Note: the PDK is modified. The flow below ran on IHP SG13G2 with a modified .lib file, in which the cells' delays, pin capacitances and power were randomly rescaled. The results are therefore not those of the original IHP SG13G2. The other PDK files (.lef, .gds, wire RC) are unchanged.

--- config.mk ---
export PLATFORM = ihp-sg13g2
export DESIGN_NAME = mem_access_ctrl
export DESIGN_NICKNAME = d
export VERILOG_FILES = /design/src/rtl/mem_access_pkg.sv /design/src/rtl/mem_access_ctrl_extend.sv /design/src/rtl/mem_access_ctrl.sv
export SDC_FILE = /design/constraint.sdc
export NUM_CORES = 1
export LEC_CHECK = 0
export BUFFER_PORTS_ARGS = -buffer_cell sg13g2_buf_2
export CAP_MARGIN = 10
export CORE_ASPECT_RATIO = 0.6
export CORE_MARGIN = 24
export CORE_UTILIZATION = 40
export CTS_CLUSTER_SIZE = 5
export DETAILED_ROUTE_END_ITERATION = 7
export GPL_ROUTABILITY_DRIVEN = 0
export LIB_FILES = /design/modified/sg13g2_stdcell_typ_1p20V_25C.lib
export PLACE_DENSITY = 0.58
export SYNTH_ARGS = -nofsm -noshare
export SYNTH_HDL_FRONTEND = slang
export SYNTH_HIERARCHICAL = 1
export SYNTH_SLANG_ARGS = --single-unit
--- constraint.sdc ---
create_clock -name clk -period 2.97 [get_ports clk]
set_input_delay 0.594 -clock clk [delete_from_list [all_inputs] [get_ports clk]]
set_output_delay 0.594 -clock clk [all_outputs]
set_load 0.005 [all_outputs]
--- src/rtl/mem_access_pkg.sv ---
// mem_access_pkg: shared encodings for the MEM-stage load/store sequencer.
//   size_e   : request size field (byte/half/word/reserved)
//   state_e  : sequencer state encoding
//   RW_READ/RW_WRITE : polarity of the RAM ReadWrite strobe
//   size_to_bytes    : number of byte beats for a size (0 for reserved)
package mem_access_pkg;

  typedef enum logic [1:0] {
    SZ_BYTE = 2'b00,
    SZ_HALF = 2'b01,
    SZ_WORD = 2'b10,
    SZ_RSVD = 2'b11
  } size_e;

  typedef enum logic [1:0] {
    S_IDLE  = 2'd0,
    S_ISSUE = 2'd1,
    S_WAIT  = 2'd2,
    S_RESP  = 2'd3
  } state_e;

  localparam logic RW_READ  = 1'b1;
  localparam logic RW_WRITE = 1'b0;

  function automatic logic [2:0] size_to_bytes(input logic [1:0] size);
    case (size)
      SZ_BYTE: size_to_bytes = 3'd1;
      SZ_HALF: size_to_bytes = 3'd2;
      SZ_WORD: size_to_bytes = 3'd4;
      default: size_to_bytes = 3'd0;
    endcase
  endfunction

endpackage

--- src/rtl/mem_access_ctrl_extend.sv ---
// mem_load_extend: combinational sign/zero extension of an assembled
// N-byte load value held in the low N bytes of data_i.
//   data_i   : assembly register (low N bytes valid)
//   size_i   : request size (byte/half/word)
//   signed_i : 1 = sign-extend, 0 = zero-extend
//   data_o   : 32-bit extended result
module mem_load_extend
  import mem_access_pkg::*;
(
  input  logic [31:0] data_i,
  input  logic [1:0]  size_i,
  input  logic        signed_i,
  output logic [31:0] data_o
);

  always_comb begin
    data_o = data_i;
    case (size_i)
      SZ_BYTE: data_o = {{24{signed_i & data_i[7]}}, data_i[7:0]};
      SZ_HALF: data_o = {{16{signed_i & data_i[15]}}, data_i[15:0]};
      default: data_o = data_i;
    endcase
  end

endmodule

--- src/rtl/mem_access_ctrl.sv ---
// mem_access_ctrl: MEM-stage load/store sequencer in front of a 256x8 data RAM.
// Splits byte/half/word requests into single-byte RAM beats (big-endian: the
// most significant byte goes to the lowest address), assembles and extends
// load data, and returns one response per request.
//   clk, rst_n                 : clock, asynchronous active-low reset
//   req_valid/req_ready        : request handshake (ready only in IDLE)
//   req_write/size/signed/addr/wdata : request fields
//   rsp_valid/rsp_ready        : response handshake (held until taken)
//   rsp_rdata/rsp_err          : extended load data / error flag
//   ram_en/rw/addr/din/dout    : byte RAM port (ram_rw 1 = read)
// Build option: define MEM_ACCESS_MISALIGN_EN to allow misaligned half/word
// accesses (sequenced byte-by-byte with address wrap).
module mem_access_ctrl
  import mem_access_pkg::*;
#(
  parameter int ADDR_W = 8,
  parameter int RD_LAT = 1
) (
  input  logic              clk,
  input  logic              rst_n,
  input  logic              req_valid,
  output logic              req_ready,
  input  logic              req_write,
  input  logic [1:0]        req_size,
  input  logic              req_signed,
  input  logic [31:0]       req_addr,
  input  logic [31:0]       req_wdata,
  output logic              rsp_valid,
  input  logic              rsp_ready,
  output logic [31:0]       rsp_rdata,
  output logic              rsp_err,
  output logic              ram_en,
  output logic              ram_rw,
  output logic [ADDR_W-1:0] ram_addr,
  output logic [7:0]        ram_din,
  input  logic [7:0]        ram_dout
);

  state_e              state_q;
  logic                req_ready_q, rsp_valid_q, rsp_err_q;
  logic [31:0]         rsp_rdata_q;
  logic                ram_en_q, ram_rw_q;
  logic [ADDR_W-1:0]   ram_addr_q;
  logic [7:0]          ram_din_q;

  logic                write_q, signed_q;
  logic [1:0]          size_q;
  logic [ADDR_W-1:0]   addr_q;
  logic [31:0]         wdata_q;
  logic [2:0]          nbytes_q;
  logic [1:0]          beat_q;
  logic [2:0]          wait_q;
  logic [31:0]         asm_q, asm_d;
  logic [31:0]         ext_data;

  // Upper address bits are outside the RAM and intentionally ignored.
  logic unused_addr_bits;
  assign unused_addr_bits = ^req_addr[31:ADDR_W];

  logic [2:0] req_n;
  logic [1:0] idx_first, idx_cur, idx_nx, beat_nx;
  logic       req_err, last_beat, wait_done;

  assign req_n     = size_to_bytes(req_size);
  assign idx_first = 2'(req_n - 3'd1);
  assign beat_nx   = beat_q + 2'd1;
  // Byte lane within the N-byte value: beat 0 carries the top byte.
  assign idx_cur   = 2'(nbytes_q - 3'd1 - {1'b0, beat_q});
  assign idx_nx    = 2'(nbytes_q - 3'd1 - {1'b0, beat_nx});
  assign last_beat = ({1'b0, beat_q} == (nbytes_q - 3'd1));
  assign wait_done = (wait_q == 3'(RD_LAT - 1));

`ifdef MEM_ACCESS_MISALIGN_EN
  assign req_err = (req_size == SZ_RSVD);
`else
  assign req_err = (req_size == SZ_RSVD) ||
                   ((req_size == SZ_HALF) && req_addr[0]) ||
                   ((req_size == SZ_WORD) && (req_addr[1:0] != 2'b00));
`endif

  // Assembly value including the byte captured this cycle, so the extended
  // result can be registered on the same edge that enters RESP.
  always_comb begin
    asm_d = asm_q;
    if (state_q == S_WAIT && wait_done)
      asm_d[{idx_cur, 3'b000} +: 8] = ram_dout;
  end

  mem_load_extend u_extend (
    .data_i   (asm_d),
    .size_i   (size_q),
    .signed_i (signed_q),
    .data_o   (ext_data)
  );

  always_ff @(posedge clk or negedge rst_n) begin
    if (!rst_n) begin
      state_q     <= S_IDLE;
      req_ready_q <= 1'b1;
      rsp_valid_q <= 1'b0;
      rsp_err_q   <= 1'b0;
      rsp_rdata_q <= '0;
      ram_en_q    <= 1'b0;
      ram_rw_q    <= RW_READ;
      ram_addr_q  <= '0;
      ram_din_q   <= '0;
      write_q     <= 1'b0;
      signed_q    <= 1'b0;
      size_q      <= SZ_BYTE;
      addr_q      <= '0;
      wdata_q     <= '0;
      nbytes_q    <= '0;
      beat_q      <= '0;
      wait_q      <= '0;
      asm_q       <= '0;
    end else begin
      case (state_q)
        S_IDLE: begin
          if (req_valid && req_ready_q) begin
            write_q     <= req_write;
            signed_q    <= req_signed;
            size_q      <= req_size;
            addr_q      <= req_addr[ADDR_W-1:0];
            wdata_q     <= req_wdata;
            nbytes_q    <= req_n;
            beat_q      <= '0;
            wait_q      <= '0;
            asm_q       <= '0;
            req_ready_q <= 1'b0;
            if (req_err) begin
              // Error path goes straight to RESP without touching the RAM.
              state_q     <= S_RESP;
              rsp_valid_q <= 1'b1;
              rsp_err_q   <= 1'b1;
              rsp_rdata_q <= '0;
            end else begin
              state_q    <= S_ISSUE;
              ram_en_q   <= 1'b1;
              ram_rw_q   <= ~req_write;
              ram_addr_q <= req_addr[ADDR_W-1:0];
              ram_din_q  <= req_wdata[{idx_first, 3'b000} +: 8];
            end
          end
        end
        S_ISSUE: begin
          ram_en_q <= 1'b0;
          if (!write_q) begin
            state_q <= S_WAIT;
            wait_q  <= '0;
          end else if (last_beat) begin
            state_q     <= S_RESP;
            rsp_valid_q <= 1'b1;
            rsp_err_q   <= 1'b0;
            rsp_rdata_q <= '0;
          end else begin
            beat_q     <= beat_nx;
            ram_en_q   <= 1'b1;
            ram_addr_q <= addr_q + ADDR_W'(beat_nx);
            ram_din_q  <= wdata_q[{idx_nx, 3'b000} +: 8];
          end
        end
        S_WAIT: begin
          if (wait_done) begin
            asm_q <= asm_d;
            if (last_beat) begin
              state_q     <= S_RESP;
              rsp_valid_q <= 1'b1;
              rsp_err_q   <= 1'b0;
              rsp_rdata_q <= ext_data;
            end else begin
              state_q    <= S_ISSUE;
              beat_q     <= beat_nx;
              ram_en_q   <= 1'b1;
              ram_addr_q <= addr_q + ADDR_W'(beat_nx);
            end
          end else begin
            wait_q <= wait_q + 3'd1;
          end
        end
        S_RESP: begin
          if (rsp_ready) begin
            state_q     <= S_IDLE;
            rsp_valid_q <= 1'b0;
            rsp_err_q   <= 1'b0;
            rsp_rdata_q <= '0;
            req_ready_q <= 1'b1;
          end
        end
        default: state_q <= S_IDLE;
      endcase
    end
  end

  assign req_ready = req_ready_q;
  assign rsp_valid = rsp_valid_q;
  assign rsp_rdata = rsp_rdata_q;
  assign rsp_err   = rsp_err_q;
  assign ram_en    = ram_en_q;
  assign ram_rw    = ram_rw_q;
  assign ram_addr  = ram_addr_q;
  assign ram_din   = ram_din_q;

endmodule
--- ihp-sg13g2_excerpts/config.mk ---
# From ihp-sg13g2/config.mk (excerpt)
# The design's config.mk overrides what is set with ?=.
export DONT_USE_CELLS += \
sg13g2_lgcp_1 \
sg13g2_sighold \
sg13g2_slgcp_1 \
sg13g2_dfrbp_2
export IO_PLACER_V ?= Metal2
export IO_PLACER_H ?= Metal3
export MIN_ROUTING_LAYER    ?= Metal2
export MAX_ROUTING_LAYER    ?= Metal5
--- ihp-sg13g2_excerpts/tech.lef ---
# From ihp-sg13g2/lef/sg13g2_tech.lef (excerpt)
LAYER Metal2
  TYPE ROUTING ;
  DIRECTION VERTICAL ;
  PITCH 0.48 ;
  WIDTH 0.20 ;
END Metal2
LAYER Metal3
  TYPE ROUTING ;
  DIRECTION HORIZONTAL ;
  PITCH 0.42 ;
  WIDTH 0.20 ;
END Metal3
LAYER Metal4
  TYPE ROUTING ;
  DIRECTION VERTICAL ;
  PITCH 0.48 ;
  WIDTH 0.20 ;
END Metal4
LAYER Metal5
  TYPE ROUTING ;
  DIRECTION HORIZONTAL ;
  PITCH 0.42 ;
  WIDTH 0.20 ;
END Metal5
# From ihp-sg13g2/lef/sg13g2_stdcell.lef (excerpt)
SITE CoreSite
  CLASS CORE ;
  SIZE 0.48 BY 3.78 ;
END CoreSite
--- ihp-sg13g2_excerpts/setRC.tcl ---
# From ihp-sg13g2/setRC.tcl (excerpt)
# kohm/um and pF/um, for estimates until the routed wires are extracted.
set_layer_rc -layer Metal2 -resistance 2.53519E-03 -capacitance 1.69121E-04
set_layer_rc -layer Metal3 -resistance 1.54329E-03 -capacitance 1.82832E-04
set_layer_rc -layer Metal4 -resistance 6.31424E-04 -capacitance 1.66454E-04
set_layer_rc -layer Metal5 -resistance 6.84051E-04 -capacitance 8.57431E-05
set_wire_rc -signal -resistance 2.07259E-03 -capacitance 1.73072E-04
set_wire_rc -clock -resistance 2.48603E-03 -capacitance 1.44812E-04
--- ihp-sg13g2_excerpts/modified/cells.lib ---
/* modified .lib (not the original values) */
/* An excerpt, not the whole library; the values are the modified ones that the flow read. It holds,
   for a selection of cell families, the type with the most instances after synthesis of run 1. It
   also covers part of the worst setup path after synthesis of run 1. Some of that path's arcs have
   their delay table, with only the index points near the path's slews and loads. Where several
   tables fit an arc's edges, the slowest sets its delay; tables that set no delay on this path are
   left out. The other tables are samples, cut to their first index points. Other cells, attributes
   and tables are omitted. */
/* /design/modified/sg13g2_stdcell_typ_1p20V_25C.lib (modified) */
library (sg13g2_stdcell_typ_1p20V_25C) {
  delay_model : table_lookup;
  capacitive_load_unit (1,pf);
  leakage_power_unit : "1pW";
  time_unit : "1ns";
  voltage_unit : "1V";
  nom_voltage : 1.2;
  power_lut_template (POWER_7x7ds1) {
    variable_1 : input_transition_time;
    variable_2 : total_output_net_capacitance;
  }
  lu_table_template (TIMING_DELAY_7x7ds1) {
    variable_1 : input_net_transition;
    variable_2 : total_output_net_capacitance;
  }
  power_lut_template (passive_POWER_7x1ds1) {
    variable_1 : input_transition_time;
  }
  cell (sg13g2_a21o_1) {
    area : 12.7008;
    cell_leakage_power : 261.188;
    pin (X) {
      direction : "output";
      function : "((A1*A2)+B1)";
      max_capacitance : 0.3;
    }
    pin (A1) {
      direction : "input";
      capacitance : 0.00228277;
    }
    pin (A2) {
      direction : "input";
      capacitance : 0.00235817;
    }
    pin (B1) {
      direction : "input";
      capacitance : 0.00221057;
    }
  }
  cell (sg13g2_a221oi_1) {
    area : 14.5152;
    pin (Y) {
      direction : "output";
      function : "!((A1*A2)+(B1*B2)+C1)";
      max_capacitance : 0.3;
      timing () {
        related_pin : "B1";
        timing_sense : negative_unate;
        timing_type : combinational;
        when : "(A1 * !A2 * B2 * !C1)";
        cell_rise (TIMING_DELAY_7x7ds1) {
          index_1 ("0.0186, 0.0966, 0.174");
          index_2 ("0.001, 0.0234");
          values ( \
            "0.0925725, 0.287345", \
            "0.118442, 0.316171", \
            "0.137338, 0.341359" \
          );
        }
      }
    }
    pin (A1) {
      direction : "input";
      capacitance : 0.0024919;
    }
    pin (A2) {
      direction : "input";
      capacitance : 0.00252207;
    }
    pin (B1) {
      direction : "input";
      capacitance : 0.00245661;
    }
    pin (B2) {
      direction : "input";
      capacitance : 0.0025373;
    }
    pin (C1) {
      direction : "input";
      capacitance : 0.00239896;
    }
  }
  cell (sg13g2_and2_1) {
    area : 9.072;
    cell_leakage_power : 209.167;
    pin (X) {
      direction : "output";
      function : "(A*B)";
      max_capacitance : 0.3;
      timing () {
        related_pin : "B";
        timing_sense : positive_unate;
        timing_type : combinational;
        cell_fall (TIMING_DELAY_7x7ds1) {
          index_1 ("0.0966, 0.174, 0.3294");
          index_2 ("0.001, 0.0234");
          values ( \
            "0.085682, 0.136415", \
            "0.106359, 0.158278", \
            "0.135707, 0.190686" \
          );
        }
      }
    }
    pin (A) {
      direction : "input";
      capacitance : 0.00302565;
    }
    pin (B) {
      direction : "input";
      capacitance : 0.00301798;
    }
  }
  cell (sg13g2_buf_1) {
    area : 7.2576;
    cell_leakage_power : 132.38;
    pin (X) {
      direction : "output";
      function : "A";
      max_capacitance : 0.3;
    }
    pin (A) {
      direction : "input";
      capacitance : 0.00190125;
    }
  }
  cell (sg13g2_buf_2) {
    area : 9.072;
    pin (X) {
      direction : "output";
      function : "A";
      max_capacitance : 0.6;
      timing () {
        related_pin : "A";
        timing_sense : positive_unate;
        timing_type : combinational;
        cell_rise (TIMING_DELAY_7x7ds1) {
          index_1 ("0.0186, 0.0966, 0.174");
          index_2 ("0.001, 0.0468, 0.078");
          values ( \
            "0.0644785, 0.145132, 0.195462", \
            "0.107535, 0.189431, 0.239706", \
            "0.135393, 0.218993, 0.269345" \
          );
        }
      }
    }
    pin (A) {
      direction : "input";
      capacitance : 0.00220018;
    }
  }
  cell (sg13g2_dfrbpq_1) {
    area : 48.9888;
    cell_leakage_power : 459.464;
    pin (Q) {
      direction : "output";
      function : "IQ";
      max_capacitance : 0.3;
      timing () {
        related_pin : "CLK";
        timing_sense : non_unate;
        timing_type : rising_edge;
        cell_rise (TIMING_DELAY_7x7ds1) {
          index_1 ("0.0186, 0.0966");
          index_2 ("0.001, 0.0234");
          values ( \
            "0.112545, 0.15952", \
            "0.139596, 0.186985" \
          );
        }
      }
    }
    pin (CLK) {
      direction : "input";
      capacitance : 0.00304665;
      internal_power () {
        rise_power (passive_POWER_7x1ds1) {
          index_1 ("0.0186, 0.0966, 0.174");
          values ( \
            "0.00773276, 0.00746235, 0.00748083" \
          );
        }
      }
    }
    pin (D) {
      direction : "input";
      capacitance : 0.00156158;
    }
    pin (RESET_B) {
      direction : "input";
      capacitance : 0.00559533;
    }
    ff (IQ,IQN) {
      clear : "RESET_B'";
      clocked_on : "CLK";
      next_state : "D";
    }
  }
  cell (sg13g2_inv_1) {
    area : 5.4432;
    cell_leakage_power : 86.3144;
    pin (Y) {
      direction : "output";
      function : "!(A)";
      max_capacitance : 0.3;
      timing () {
        related_pin : "A";
        timing_sense : negative_unate;
        timing_type : combinational;
        cell_rise (TIMING_DELAY_7x7ds1) {
          index_1 ("0.0186, 0.0966, 0.174");
          index_2 ("0.001, 0.0234, 0.039");
          values ( \
            "0.0232381, 0.0959335, 0.144795", \
            "0.0450117, 0.143938, 0.194746", \
            "0.055889, 0.181964, 0.238698" \
          );
        }
      }
    }
    pin (A) {
      direction : "input";
      capacitance : 0.00369901;
    }
  }
  cell (sg13g2_mux2_1) {
    area : 18.144;
    cell_leakage_power : 248.802;
    pin (X) {
      direction : "output";
      function : "(!S*A0)+(S*A1)";
      max_capacitance : 0.3;
      timing () {
        related_pin : "S";
        timing_sense : negative_unate;
        timing_type : combinational;
        when : "(A0 * !A1)";
        cell_fall (TIMING_DELAY_7x7ds1) {
          index_1 ("0.0966, 0.174");
          index_2 ("0.001, 0.0234");
          values ( \
            "0.153073, 0.211817", \
            "0.172007, 0.230646" \
          );
        }
      }
      internal_power () {
        related_pin : "S";
        rise_power (POWER_7x7ds1) {
          index_1 ("0.0186, 0.0966, 0.174");
          index_2 ("0.001, 0.0234");
          values ( \
            "0.00635374, 0.00662016", \
            "0.0062898, 0.00654271", \
            "0.00626796, 0.00647131" \
          );
        }
      }
    }
    pin (A0) {
      direction : "input";
      capacitance : 0.00305861;
    }
    pin (A1) {
      direction : "input";
      capacitance : 0.00317307;
    }
    pin (S) {
      direction : "input";
      capacitance : 0.00555534;
    }
  }
  cell (sg13g2_nand2_1) {
    area : 7.2576;
    cell_leakage_power : 83.683;
    pin (Y) {
      direction : "output";
      function : "!(A*B)";
      max_capacitance : 0.3;
      timing () {
        related_pin : "B";
        timing_sense : negative_unate;
        timing_type : combinational;
        cell_fall (TIMING_DELAY_7x7ds1) {
          index_1 ("0.0966, 0.174, 0.3294");
          index_2 ("0.001, 0.0234");
          values ( \
            "0.0393983, 0.10894", \
            "0.048821, 0.129597", \
            "0.0609398, 0.163407" \
          );
        }
      }
    }
    pin (A) {
      direction : "input";
      capacitance : 0.00366513;
    }
    pin (B) {
      direction : "input";
      capacitance : 0.00378221;
    }
  }
  cell (sg13g2_nor2_1) {
    area : 7.2576;
    cell_leakage_power : 150.921;
    pin (Y) {
      direction : "output";
      function : "!(A+B)";
      max_capacitance : 0.3;
    }
    pin (A) {
      direction : "input";
      capacitance : 0.00392248;
    }
    pin (B) {
      direction : "input";
      capacitance : 0.00376559;
    }
  }
  cell (sg13g2_nor2b_1) {
    area : 9.072;
    pin (Y) {
      direction : "output";
      function : "!(A+!B_N)";
      max_capacitance : 0.3;
      timing () {
        related_pin : "B_N";
        timing_sense : positive_unate;
        timing_type : combinational;
        cell_rise (TIMING_DELAY_7x7ds1) {
          index_1 ("0.0186, 0.0966");
          index_2 ("0.001, 0.0234, 0.039");
          values ( \
            "0.0589503, 0.166623, 0.240255", \
            "0.0864518, 0.194328, 0.268186" \
          );
        }
      }
    }
    pin (A) {
      direction : "input";
      capacitance : 0.00377129;
    }
    pin (B_N) {
      direction : "input";
      capacitance : 0.00292305;
    }
  }
  cell (sg13g2_o21ai_1) {
    area : 9.072;
    cell_leakage_power : 241.882;
    pin (Y) {
      direction : "output";
      function : "!((A1+A2)*B1)";
      max_capacitance : 0.3;
      timing () {
        related_pin : "A1";
        timing_sense : negative_unate;
        timing_type : combinational;
        cell_rise (TIMING_DELAY_7x7ds1) {
          index_1 ("0.0186, 0.0966, 0.174");
          index_2 ("0.001, 0.0234");
          values ( \
            "0.05481, 0.183374", \
            "0.0781856, 0.209946", \
            "0.0933849, 0.232687" \
          );
        }
      }
      internal_power () {
        related_pin : "B1";
        rise_power (POWER_7x7ds1) {
          index_1 ("0.0186, 0.0966, 0.174");
          index_2 ("0.001, 0.0234, 0.039");
          values ( \
            "0.0012946, 0.00168719, 0.00168136", \
            "0.00117737, 0.00150676, 0.00153655", \
            "0.00129071, 0.00139619, 0.00150042" \
          );
        }
      }
    }
    pin (A1) {
      direction : "input";
      capacitance : 0.0028321;
    }
    pin (A2) {
      direction : "input";
      capacitance : 0.0028061;
    }
    pin (B1) {
      direction : "input";
      capacitance : 0.00269609;
    }
  }
  cell (sg13g2_or4_1) {
    area : 14.5152;
    cell_leakage_power : 146.449;
    pin (X) {
      direction : "output";
      function : "(A+B+C+D)";
      max_capacitance : 0.3;
      timing () {
        related_pin : "A";
        timing_sense : positive_unate;
        timing_type : combinational;
        cell_rise (TIMING_DELAY_7x7ds1) {
          index_1 ("0.0186, 0.0966, 0.174");
          index_2 ("0.001, 0.0234");
          values ( \
            "0.0493115, 0.100149", \
            "0.0807599, 0.131486", \
            "0.102491, 0.154119" \
          );
        }
      }
    }
    pin (A) {
      direction : "input";
      capacitance : 0.00323481;
    }
    pin (B) {
      direction : "input";
      capacitance : 0.00312144;
    }
    pin (C) {
      direction : "input";
      capacitance : 0.00308049;
    }
    pin (D) {
      direction : "input";
      capacitance : 0.00297786;
    }
  }
  cell (sg13g2_xnor2_1) {
    area : 14.5152;
    cell_leakage_power : 342.79;
    pin (Y) {
      direction : "output";
      function : "!(A^B)";
      max_capacitance : 0.3;
      timing () {
        related_pin : "A";
        timing_sense : non_unate;
        timing_type : combinational;
        cell_rise (TIMING_DELAY_7x7ds1) {
          index_1 ("0.0186, 0.0966, 0.174");
          index_2 ("0.001, 0.0234");
          values ( \
            "0.0625555, 0.214377", \
            "0.0942285, 0.25137", \
            "0.113904, 0.283322" \
          );
        }
      }
    }
    pin (A) {
      direction : "input";
      capacitance : 0.00640884;
    }
    pin (B) {
      direction : "input";
      capacitance : 0.00580067;
    }
  }
}
Results with the modified .lib:
# Word level (Yosys, flattened, before mapping)
# Cells that the tools add are included.
# op_classes
n_addsub	8
n_bitwise	4
n_mux	64
shift	4
reduce_logical	27
eq_ne	21
# ops
op	n
$mux W32	10
$pmux W32 S2	2
$pmux W32 S4	1
$mux W8	9
$shiftx A32 B6 Y8	2
$bwmux W32	1
$shift A8 B7 Y32 const A	1
$shiftx A8 B7 Y32	1
$ne A2 B2 Y1 const B	12
$pmux W8 S3	1
$mux W2	11
$reduce_and A5 Y1	4
$pmux W3 S3	2
$mux W1	17
$pmux W8 S2	1
$reduce_and A4 Y1	3
$mux W3	3
$reduce_and A3 Y1	3
$add A8 B2 Y8	1
$eq A2 B2 Y1 const B	4
$pmux W1 S4	2
$pmux W2 S4	1
$reduce_bool A2 Y1	4
$neg A5 Y7	1
other kinds (20)	31
# word_totals
register_bits	139
inputBits	80
elab_cells	146
out_inout_bits	53

# Logic depth before layout (Yosys ltp)
# Gate-level depths: netlist of run 1.
# logic_depth
ltp_word	11
ltp_mapped	14

# Modules after synthesis
# The synthesis of run 1 kept the hierarchy.
# modules_own_cells
mod	instances	seq_area_each_um2	area_each_um2	cells_per_inst
mem_access_ctrl	1	6809.4	13426.3	758
mem_load_extend	1	0.0	718.5	57

# Least setup slack after synthesis of run 1
# Ideal clock, no wire load.
# synth_timing
kind	input port to flip-flop
from	input port req_valid
to	register ram_addr_q[2], in the netlist ram_addr[2]
path_buffers	2
setup_slack_ps	1391
stages	7
arrival_time_ps	1492
path_cell_list	nor2b_1 nand2_1 buf_1 and2_1 a221oi_1 buf_2 mux2_1
# synth_via
elab_chain_len	3
# synth_rtl
item	line	text
start, declared	mem_access_ctrl.sv:21	input logic req_valid,
$logic_and A1 B1 Y1	mem_access_ctrl.sv:119	if (req_valid && req_ready_q) begin
$ne A2 B2 Y1 (no source line)	-	
$reduce_and A5 Y1 (no source line)	-	
end signal, assigned	mem_access_ctrl.sv:140	ram_addr_q <= req_addr[ADDR_W-1:0];
end signal, assigned	mem_access_ctrl.sv:158	ram_addr_q <= addr_q + ADDR_W'(beat_nx);
end signal, assigned	mem_access_ctrl.sv:174	ram_addr_q <= addr_q + ADDR_W'(beat_nx);
end, declared	mem_access_ctrl.sv:43	logic [ADDR_W-1:0] ram_addr_q;
# Every way passes these cells.
# A chain may end at the register's enable or synchronous reset.

# Worst setup path in the final report of run 1
# layout_timing
from	register nbytes_q[1]
to	register ram_din_q[6], in the netlist ram_din[6]
# layout_via
elab_chain_len	6
# layout_rtl
item	line	text
start, declared	mem_access_ctrl.sv:50	logic [2:0] nbytes_q;
start signal, assigned	mem_access_ctrl.sv:125	nbytes_q <= req_n;
$sub A3 B1 Y3 (*)	mem_access_ctrl.sv:70	assign last_beat = ({1'b0, beat_q} == (nbytes_q - 3'd1));
$sub A2 B2 Y2	mem_access_ctrl.sv:69	assign idx_nx = 2'(nbytes_q - 3'd1 - {1'b0, beat_nx});
$shiftx A32 B6 Y8	mem_access_ctrl.sv:159	ram_din_q <= wdata_q[{idx_nx, 3'b000} +: 8];
$mux W8	mem_access_ctrl.sv:150	end else if (last_beat) begin
$mux W8	mem_access_ctrl.sv:147	if (!write_q) begin
$pmux W8 S2	mem_access_ctrl.sv:117	case (state_q)
end signal, assigned	mem_access_ctrl.sv:141	ram_din_q <= req_wdata[{idx_first, 3'b000} +: 8];
end signal, assigned	mem_access_ctrl.sv:159	
end, declared	mem_access_ctrl.sv:44	logic [7:0] ram_din_q;
# Mark *: on every way between the ends. The rest lies on a longest branch, timed or not. The select of a mux whose other input is x is not followed.

# The excerpt's cells in the synthesized netlist of run 1
# synth_cells_by_type
cell_type	n	area_um2
dfrbpq_1	139	6809.4
o21ai_1	127	1152.1
mux2_1	94	1705.5
inv_1	76	413.7
nand2_1	61	442.7
buf_1	42	304.8
and2_1	37	335.7
a21o_1	32	406.4
nor2_1	21	152.4
buf_2	18	163.3
a221oi_1	13	188.7
nor2b_1	8	72.6
xnor2_1	6	87.1
or4_1	3	43.5
types not in the excerpt (20)	138	1866.7
all cells	815	14144.8

# Cell delays on the worst setup path before layout of run 1
# Ideal clock, no wire load.
# synth_launch
kind	input port to flip-flop
port_arrival_ns	0.5940
# synth_arcs
cell_type	arc	edge_in_out	input_transition_ns	load_cap_pF	arc_delay_ns	out_arrival_ns
nor2b_1	B_N -> Y	rise -> rise	0.0000	0.0208	0.1478	0.7418
nand2_1	B -> Y	rise -> fall	0.1541	0.0019	0.0494	0.7912
buf_1	A -> X	fall -> fall	0.0264	0.0318	0.1496	0.9409
and2_1	B -> X	fall -> fall	0.1206	0.0025	0.0954	1.0363
a221oi_1	B1 -> Y	fall -> rise	0.0198	0.0022	0.1037	1.1400
buf_2	A -> X	rise -> rise	0.0978	0.0477	0.1913	1.3314
mux2_1	S -> X	rise -> fall	0.1223	0.0016	0.1609	1.4922
# synth_capture
arrival_time_ns	1.4922
t_required_ns	2.8831
setup_slack_ns	1.3908

Results with the modified .lib:
==> results of run 1 <==
area by class of cell:
cell class / instances / area share (%)
Clock buffer: 60 / 10.1
Inverter: 76 / 2.50
Multi-Input combinational cell: 521 / 36.4
Sequential cell: 139 / 41.2
Timing Repair Buffer: 198 / 9.90
sequential cells by signal, indices dropped and copies added (netlist names), 3 cells and up:
signal	count
addr_q	8
asm_q	32
nbytes_q	3
ram_addr	8
ram_din	8
rsp_rdata	32
wait_q	3
wdata_q	32
power by group through the flow:
stage	Combinational (mW)	Clock, mW	Sequential [mW]
floorplan	0.0230	0	1.70
global placement	0.0849	0	1.69
detailed placement	0.0844	0	1.69
CTS	0.0848	1.70	1.68
global route	0.0930	1.79	1.68
finish	0.0834	1.67	1.68
how the worst max path moves through the flow:
stage,slack [ps],to,startpoint,cells past startpoint
3_5_place_dp,820,wdata_q[3],req_valid,7
3_3_place_gp,840,wdata_q[3],req_valid,7
2_1_floorplan,1390,ram_addr[2],req_valid,7
5_1_grt,720,ram_din[6],nbytes_q[1],7
6_report,880,ram_din[6],nbytes_q[1],7
4_1_cts,880,ram_din[6],nbytes_q[1],7
kinds of logic after synthesis:
| group | count (synthesis) | share of synthesized area (%) |
|---|---|---|
| AND/OR/NAND/NOR | 218 | 13.6 |
| AO/OA/AOI/OAI | 192 | 13.7 |
| buffers and inverters | 155 | 9.35 |
| flip-flops | 139 | 48.1 |
| multiplexers | 103 | 14.4 |
| XOR/XNOR | 8 | 0.821 |
metrics by stage:
stage	area [sq um]	power [mW]	std cells	hold WS [ps]
3_3_place_gp	14900	1.78	934	221
3_5_place_dp	14900	1.78	934	222
4_1_cts	16500	3.46	994	228
5_1_grt	16500	3.57	994	237
6_report	16500	3.44	994	225
2_1_floorplan	14100	1.72	815	207
layout by cell type (no fill, tap or decap), types with 2 or more instances in the layout:
| cell | instances |
|---|---|
| mux4_1 | 8 |
| nor3_1 | 9 |
| buf_2 | 110 |
| or4_1 | 3 |
| buf_4 | 11 |
| buf_8 | 33 |
| xor2_1 | 2 |
| nand2b_1 | 16 |
| nand3_1 | 42 |
| nor2_1 | 21 |
| and2_1 | 37 |
| mux2_1 | 94 |
| buf_16 | 16 |
| nor2b_1 | 8 |
| dfrbpq_1 | 139 |
| o21ai_1 | 127 |
| a22oi_1 | 8 |
| nand3b_1 | 3 |
| or2_1 | 2 |
| inv_1 | 76 |
| xnor2_1 | 6 |
| nor4_2 | 3 |
| nand2_2 | 6 |
| nor4_1 | 2 |
| nand2_1 | 61 |
| or3_1 | 2 |
| buf_1 | 88 |
| a21oi_1 | 12 |
| a21o_1 | 32 |
| a221oi_1 | 13 |
layer usage:
layer	wire length, microns	vias up	GRT usage (%)
Metal1	-	3230	-
Metal4	211	0	0
Metal5	0	-	0
Metal3	15400	41	13.1
Metal2	14100	2728	15.0
worst reg2reg max path: cells and delay by family, from the launching register on:
family	cells	stage delay [ps]
buffers and inverters	2	700
xor gates and xnor gates	1	520
muxes	2	420
DFF	1	180
AOI/OAI and AO/OA	2	180
==> results.sh, run 1 <==
export IMPL_worst_path_buf_inv=2
export IMPL_cts_tree="built"
export IMPL_synthTopCellsByCount="dfrbpq_1 (139), o21ai_1 (127), mux2_1 (94)"
export IMPL_drive_above_1_share_pct=18.3
export IMPL_yosysMostFrequentCell="dfrbpq_1"
export IMPL_grt_max_degree=17
export IMPL_wl_per_cell_microns=29.8
export IMPL_leakagePower_nw=1200
export IMPL_hp_class="reg -> reg"
export IMPL_via_per_inst=6.04
export IMPL_start_util_pct=41.7
export IMPL_relSlewSlack_pct=76.9
export IMPL_fillers=1960
export IMPL_clk_latency_ps=410
export IMPL_ctsLongestPathBuffers=3
export IMPL_drv_cap=0
export IMPL_violations="max-fanout violations"
export IMPL_avgSynthCellArea_sq_um=17.4
export IMPL_final_util_pct=48.8
export IMPL_holdPathStages=2
export IMPL_gr_total_overflow=0
export IMPL_clk_pin_slew_ps=30
export IMPL_yosys_cell_types_count=34
export IMPL_whs_endpoint="size_q[0]"
export IMPL_dpl_hpwl_microns=22900
export IMPL_io_buffers=108
export IMPL_startpoint_type="flip-flop"
export IMPL_dieWidth_microns=291
export IMPL_cp_max_fo=8
export IMPL_swShare_pct=21.8
export IMPL_arrival_ps=2410
export IMPL_required_ps=3290
export IMPL_max_freq_mhz=478
export IMPL_drt_pass1_iterations=4
export IMPL_htree_levels=5
export IMPL_fin_ws_ps=878
export IMPL_power_density_nw_per_um2=208
export IMPL_fin_tns_setup_ps=0
export IMPL_vias=5999
export IMPL_synthToLayoutAreaGrowth_pct=16.9
export IMPL_skew_ps=9.41
export IMPL_clkSinkCount=139
export IMPL_netlist_top_cell_by_area="dfrbpq_1"
export IMPL_pwr_share_seq_pct=48.8
export IMPL_multiInputGateArea_sq_um=6010
export IMPL_crit_type="reg -> reg"
export IMPL_synthTopCellsByArea="dfrbpq_1 (48%), mux2_1 (12%), o21ai_1 (8.1%)"
export IMPL_drt_initial_drc_count=230
export IMPL_coreArea_sq_um=33900
export IMPL_outcome="finished, violations left"
export IMPL_internal_power_mw=2.69
export IMPL_ctsResizeCount=0
export IMPL_pwr_share_clk_pct=48.7
export IMPL_grtUsageTotal_pct=6.99
export IMPL_tightest_slew_ps=579
export IMPL_crit_family="buffers and inverters"
export IMPL_postCtsSetupBuffers=0
export IMPL_grt_pass1_vias=6525
export IMPL_final_nets=1065
export IMPL_synth_area_sq_um=14100
export IMPL_wl_microns=29700
export IMPL_critPathMaxStageDelay_ps=520
export IMPL_drc=0
export IMPL_end_kind="flip-flop"
export IMPL_pwr_share_comb_pct=2.4
export IMPL_ys_ff_latch=139
export IMPL_crit_chain="xor2_1 > buf_2 > buf_1 > mux4_1 > o21ai_1 > a221oi_1 > mux2_1"
export IMPL_cts_root_buf="buf_8"
export IMPL_synthFlopType="dfrbpq_1"
export IMPL_cts_hold_buffers=0
export IMPL_antenna_diode_count=0
export IMPL_rr_startpoint="nbytes_q[1]"
export IMPL_yosys_warnings=4
export IMPL_r2r_end="ram_din[6]"
export IMPL_grt_pass1_wl_microns=45300
export IMPL_r2r_slack_ps=880
export IMPL_hold_path_startpoint="size_q[0]"
export IMPL_setup_viol=0
export IMPL_grt_antenna_before_repair=0
export IMPL_period_needed_ps=2090
export IMPL_register_area_sq_um=6810
export IMPL_slew_viol_final=0
export IMPL_cts_buffers=49
export IMPL_yosysTopAreaCellShare_pct=48.1
export IMPL_rows=37
export IMPL_synth_cells=815
export IMPL_ir_drop_mv=2.23
export IMPL_yosysSeqAreaShare_pct=48.1
export IMPL_hold_viol=0
export IMPL_num_io_pins=133
export IMPL_antenna_left=0
export IMPL_dp_slack_ps=818
export IMPL_rsz0062_at_grt="no"
export IMPL_syn_num_nets=895
export IMPL_taps=0
export IMPL_die_area_sq_um=56300
export IMPL_fin_crit_sh_pct=70.5
export IMPL_drv_fanout=1
export IMPL_die_h_microns=194
export IMPL_slowest_stage="xor2_1"
export IMPL_r2r_cells=7
export IMPL_p_switching_mw=0.750
Note: power is estimated with default switching activity, not from simulation.
==> run 2: changes to the inputs <==
- ABC_AREA: not set -> 1
- PLACE_DENSITY: 0.58 -> 0.61
- clock period: 2.97 -> 1.84 ns (I/O delays scaled with it)
Results with the modified .lib:
==> run 2 against run 1 <==
  * The flow still finishes with violations (max-fanout violations)
  * Sequential cell count did not move
  * Final cell count up 7.3%
  * Critical endpoint is now rsp_rdata[25]
  * Synthesized cell count rose by 5.3%
==> results.sh, run 2 <==
export IMPL_fillers=1855
export IMPL_htree_levels=5
export IMPL_taps=0
export IMPL_drt_initial_drc_count=229
export IMPL_violations="max-fanout violations"
export IMPL_via_per_inst=5.65
export IMPL_setup_viol=0
export IMPL_netlist_top_cell_by_area="dfrbpq_1"
export IMPL_postCtsSetupBuffers=0
export IMPL_ctsResizeCount=0
export IMPL_grt_pass1_vias=6496
export IMPL_r2r_slack_ps=290
export IMPL_leakagePower_nw=1110
export IMPL_r2r_cells=13
export IMPL_crit_top_cell="nand3_1"
export IMPL_rsz0062_at_grt="no"
export IMPL_cts_root_buf="buf_8"
export IMPL_synthTopCellsByCount="nand2_1 (228), o21ai_1 (142), dfrbpq_1 (139)"
export IMPL_rr_startpoint="state_q[1]"
export IMPL_drive_above_1_share_pct=19.4
export IMPL_drv_fanout=1
export IMPL_synth_area_sq_um=13200
export IMPL_synthToLayoutAreaGrowth_pct=20.3
export IMPL_dp_slack_ps=200
export IMPL_slew_viol_final=0
export IMPL_yosysTopAreaCellShare_pct=51.7
export IMPL_grt_max_degree=17
export IMPL_critPathLaunch="state_q[1]"
export IMPL_startpoint_type="flip-flop"
export IMPL_r2r_end="rsp_rdata[25]"
export IMPL_yosysMostFrequentCell="nand2_1"
export IMPL_crit_path_end="rsp_rdata[25]"
export IMPL_final_common_cell="nand2_1"
export IMPL_grtUsageTotal_pct=7.16
export IMPL_yosys_cell_types_count=27
export IMPL_period_needed_ps=1550
export IMPL_gr_total_overflow=0
export IMPL_rows=36
export IMPL_slowest_stage="o21ai_1"
export IMPL_synth_xor_area_share_pct=0.441
export IMPL_dp_cells=1007
export IMPL_fin_tns_setup_ps=0
export IMPL_outcome="finished, violations left"
export IMPL_cp_max_fo=7
export IMPL_arrival_ps=1850
export IMPL_synthFlopType="dfrbpq_1"
export IMPL_max_freq_mhz=647
export IMPL_num_io_pins=133
export IMPL_coreArea_sq_um=31900
export IMPL_hp_class="in -> reg"
export IMPL_relSlewSlack_pct=86.6
export IMPL_cts_tree="built"
export IMPL_start_util_pct=41.3
export IMPL_syn_num_nets=938
export IMPL_power_density_nw_per_um2=678
export IMPL_antenna_left=0
export IMPL_synth_comb_area_leader="simple AND/OR/NAND/NOR gates"
export IMPL_vias=6026
export IMPL_final_nets=1138
export IMPL_yosys_mux_area_fraction_pct=5.79
export IMPL_end_kind="flip-flop"
export IMPL_wl_per_cell_microns=27.1
export IMPL_drt_pass1_iterations=4
export IMPL_crit_type="reg -> reg"
export IMPL_crit_family="simple AND/OR/NAND/NOR gates"
export IMPL_dieWidth_microns=282
export IMPL_drv_cap=0
export IMPL_drc=0
export IMPL_cts_hold_buffers=0
export IMPL_antenna_diode_count=0
export IMPL_wl_microns=29000
export IMPL_synth_compound_area_share_pct=11.0
export IMPL_worst_path_buf_inv=3
export IMPL_ctsLongestPathBuffers=3
export IMPL_yosysSeqAreaShare_pct=51.7
export IMPL_grt_pass1_wl_microns=44600
export IMPL_fin_crit_sh_pct=84.0
export IMPL_fin_ws_ps=294
export IMPL_ir_drop_mv=8.85
export IMPL_die_h_microns=189
export IMPL_placed_area_sq_um=14200
export IMPL_dpl_hpwl_microns=22400
export IMPL_hold_viol=0
export IMPL_clk_pin_slew_ps=30
export IMPL_synth_cells=858
export IMPL_crit_cells=13
export IMPL_critPathMaxStageDelay_ps=220
export IMPL_fin_hold_ws_ps=119
export IMPL_die_area_sq_um=53200
export IMPL_io_buffers=108
export IMPL_mostFrequentLayoutCells="nand2_1 (228), o21ai_1 (142), dfrbpq_1 (139)"
export IMPL_tightest_slew_ps=335
export IMPL_skew_ps=13.3
export IMPL_crit_chain="inv_2 > nor2_1 > nand3_1 > inv_1 > nand3_1 > o21ai_1 > nand2b_1 > nand2_1 > nand2_2 > buf_1 > nand2_1 > nand3_1 > o21ai_1"
export IMPL_fin_area_sq_um=15800
export IMPL_yosys_warnings=4
export IMPL_cts_buffers=49
export IMPL_grt_antenna_before_repair=0
export IMPL_synthSimpleGateAreaFrac_pct=20.9
export IMPL_ys_ff_latch=139
export IMPL_avgSynthCellArea_sq_um=15.4
export IMPL_clk_latency_ps=400
export IMPL_final_cells=1067
export IMPL_clkSinkCount=139
export IMPL_synthTopCellsByArea="dfrbpq_1 (52%), nand2_1 (13%), o21ai_1 (9.8%)"
export IMPL_required_ps=2140
==> run 2: cell types whose count changed after synthesis, moves of 7 or more <==
cell | previous run | this run
nor3_1 | 9 | 2
nand3_1 | 42 | 50
nand2b_1 | 16 | 6
nand2_1 | 61 | 228
a21o_1 | 32 | 2
mux4_1 | 8 | 0
mux2_1 | 94 | 42
buf_1 | 42 | 22
and2_1 | 37 | 0
o21ai_1 | 127 | 142
a221oi_1 | 13 | 0
inv_1 | 76 | 106
nand4_1 | 1 | 18
==> run 2: worst min path at each step <==
stage,from,depth (start not counted),endpoint
global route,req_wdata[23],3,wdata_q[23]
global placement,ram_addr[6],2,ram_addr[6]
finish,req_wdata[23],3,wdata_q[23]
detailed placement,ram_addr[6],2,ram_addr[6]
CTS,req_wdata[23],3,wdata_q[23]
floorplan,ram_din[5],2,ram_din[5]
==> run 2: cells by family after synthesis <==
group / Yosys count
flip-flops: 139
AO/OA/AOI/OAI: 158
buffers and inverters: 168
XOR/XNOR: 4
multiplexers: 42
AND/OR/NAND/NOR: 347
==> run 2: through the flow <==
stage	util, %	total power, mW
global route	49.7	11.5
finish	49.7	10.7
global placement	44.5	8.00
detailed placement	44.5	8.07
floorplan	-	6.99
CTS	49.7	10.8
==> run 2: area by class of cell <==
| class | instances | area (sq um) | share of cell area (%) |
|---|---|---|---|
| flip-flops and latches | 139 | 6810 | 43.0 |
| multi-input cells | 551 | 5030 | 31.8 |
| repair buffers | 202 | 1680 | 10.6 |
| clock buffers | 60 | 1660 | 10.5 |
| inverters | 115 | 657 | 4.14 |
==> run 2: report_power, final <==
group	total [mW]	switching [mW]	internal [mW]
sequential	4.46	0.463	4.00
clock	2.70	1.11	1.59
combinational	3.59	2.61	0.972
==> run 2: worst min-delay path, cell delays in order <==
cell and delay, ps:
buf_2 70, nand2_1 20, o21ai_1 30
==> run 2: layer usage <==
metal,part of all wire [%],up-vias,wire (microns),GRT usage [%]
Metal3,50,64,14500,13.4
Metal5,0,-,0,0
Metal4,0.81,0,236,0
Metal1,-,3280,-,-
Metal2,49,2682,14200,15.4
==> run 3: changes to the inputs <==
- PLACE_DENSITY: 0.61 -> 0.59
- clock period: 1.84 -> 1.5 ns (I/O delays scaled with it)
Results with the modified .lib:
==> run 3 against run 2 <==
  * Highest routed layer is now Metal5
  * Critical endpoint is now rsp_rdata[4]
  * Sequential cell count stayed put
  * Sequential share of layout area decreased by 0.42 points
  * Combinational power is 24% higher
  * Design area is 0.98% higher
  * Fmax increased by 13%
  * Count of clock-buffer cells in the layout did not move
  * Final cell count rose by 1.7%
  * The flow still finishes with violations (max-fanout violations)
  * Via count up 0.25%
  * Die area unchanged
  * First-iteration DRC count is 7.0% lower
==> results.sh, run 3 (synthesized netlist as in run 2, its figures left out) <==
export IMPL_outcome="finished, violations left"
export IMPL_violations="max-fanout violations"
export IMPL_startpoint_type="flip-flop"
export IMPL_clk_latency_ps=410
export IMPL_fin_ws_ps=134
export IMPL_pwr_share_seq_pct=41.5
export IMPL_dpl_hpwl_microns=22700
export IMPL_drive_above_1_share_pct=19.8
export IMPL_drc=0
export IMPL_antenna_diode_count=0
export IMPL_worst_path_buf_inv=5
export IMPL_tightest_slew_ps=321
export IMPL_internal_power_mw=8.12
export IMPL_wl_per_cell_microns=26.5
export IMPL_grt_pass1_wl_microns=44600
export IMPL_arrival_ps=1680
export IMPL_max_freq_mhz=732
export IMPL_ir_drop_mv=13.9
export IMPL_dieWidth_microns=282
export IMPL_crit_cells=8
export IMPL_num_io_pins=133
export IMPL_ctsLongestPathBuffers=3
export IMPL_dp_cells=1025
export IMPL_drt_initial_drc_count=213
export IMPL_pwr_share_clk_pct=24.8
export IMPL_final_nets=1156
export IMPL_grtUsageTotal_pct=7.21
export IMPL_cts_root_buf="buf_8"
export IMPL_crit_family="buffers and inverters"
export IMPL_swShare_pct=38.6
export IMPL_crit_path_end="rsp_rdata[4]"
export IMPL_taps=0
export IMPL_fin_crit_sh_pct=91.1
export IMPL_final_cells=1085
export IMPL_grt_antenna_before_repair=0
export IMPL_cp_max_fo=8
export IMPL_clkSinkCount=139
export IMPL_hold_viol=0
export IMPL_io_buffers=108
export IMPL_hp_class="in -> reg"
export IMPL_skew_ps=8.78
export IMPL_mostFrequentLayoutCells="nand2_1 (228), o21ai_1 (142), dfrbpq_1 (139)"
export IMPL_cts_tree="built"
export IMPL_fillers=1858
export IMPL_synthToLayoutAreaGrowth_pct=21.5
export IMPL_htree_levels=5
export IMPL_required_ps=1820
export IMPL_r2r_end="rsp_rdata[4]"
export IMPL_via_per_inst=5.57
export IMPL_holdPathStages=3
export IMPL_p_switching_mw=5.10
export IMPL_drv_cap=0
export IMPL_antenna_left=0
export IMPL_pwr_share_comb_pct=33.7
export IMPL_drv_fanout=1
export IMPL_r2r_slack_ps=130
export IMPL_grt_max_degree=17
export IMPL_slew_viol_final=0
export IMPL_hold_path_startpoint="req_addr[4]"
export IMPL_r2r_cells=8
export IMPL_critPathLaunch="state_q[1]"
export IMPL_power_density_nw_per_um2=826
export IMPL_wl_microns=28700
export IMPL_setup_viol=0
export IMPL_period_needed_ps=1370
export IMPL_die_area_sq_um=53200
export IMPL_crit_chain="inv_2 > nor2_1 > buf_1 > buf_1 > buf_1 > buf_1 > nand3_1 > o21ai_1"
export IMPL_rows=36
export IMPL_fin_tns_setup_ps=0
export IMPL_rsz0062_at_grt="no"
export IMPL_gr_total_overflow=0
export IMPL_end_kind="flip-flop"
export IMPL_cts_hold_buffers=0
export IMPL_cts_buffers=49
export IMPL_clk_pin_slew_ps=30
export IMPL_relSlewSlack_pct=87.2
export IMPL_start_util_pct=41.3
export IMPL_vias=6041
export IMPL_crit_type="reg -> reg"
export IMPL_critPathMaxStageDelay_ps=240
export IMPL_leakagePower_nw=1100
export IMPL_rr_startpoint="state_q[1]"
export IMPL_dp_slack_ps=61.7
export IMPL_crit_top_cell="buf_1"
export IMPL_final_common_cell="nand2_1"
export IMPL_grt_pass1_vias=6581
export IMPL_die_h_microns=189
export IMPL_drt_pass1_iterations=4
export IMPL_coreArea_sq_um=31900
export IMPL_slowest_stage="buf_1"
## run 3: cell types whose count changed in the layout (fill, tap and decap cells not counted)
cell | previous run | this run
buf_1 | 82 | 93
buf_2 | 120 | 125
buf_4 | 11 | 13
inv_1 | 106 | 105
inv_2 | 5 | 6
## run 3: timing repair
item	in CTS	in global routing
setup buffers	0	0
setup endpoints to repair	0	12
gates resized for setup	0	3
## run 3: worst min-delay path by stage
| stage | slack (ps) | end |
|---|---|---|
| after global routing | 6 | wdata_q[23] |
| after detailed placement | 200 | ram_din[0] |
| final | 40 | addr_q[4] |
| after floorplan | 190 | ram_din[5] |
| after global placement | 200 | ram_din[1] |
| after CTS | 20 | addr_q[4] |
## run 3: worst register-to-register path, delay by kind of cell (launching register included)
kind | cells | stage delay, ps
and+or+nand+nor | 2 | 150
AOI/OAI and AO/OA | 1 | 30
buffers and inverters | 5 | 910
DFF | 1 | 180
## run 3: area by class of cell
cell class	instances	area (sq um)	share of cell area [%]
timing repair buffer	220	1840	11.5
sequential	139	6810	42.6
clock buffer	60	1660	10.4
inverter	115	659	4.12
multi-input combinational	551	5030	31.5
## run 3: metal layers
metal / vias up / wire length [microns] / track usage, %
Metal1: 3318 / - / -
Metal2: 2666 / 13700 / 15.4
Metal3: 55 / 14800 / 13.6
Metal4: 2 / 250 / 0
Metal5: - / 6 / 0
## run 3: per-stage QoR
stage | instance area (sq um) | utilization [%] | power (mW) | hold slack (ps)
floorplan | 13200 | - | 8.58 | 194
detailed placement | 14300 | 44.9 | 9.96 | 197
finish | 16000 | 50.2 | 13.2 | 43.8
CTS | 16000 | 50.2 | 13.3 | 23.1
global route | 16000 | 50.2 | 14.2 | 5.77
global placement | 14300 | 44.9 | 9.90 | 196
## run 3: power by group through the flow
stage / sequential, mW / clock, mW / combinational [mW]
2_1_floorplan: 5.34 / 0 / 3.23
3_3_place_gp: 5.50 / 0 / 4.41
3_5_place_dp: 5.52 / 0 / 4.44
4_1_cts: 5.49 / 3.33 / 4.48
5_1_grt: 5.60 / 3.52 / 5.08
6_report: 5.48 / 3.28 / 4.46
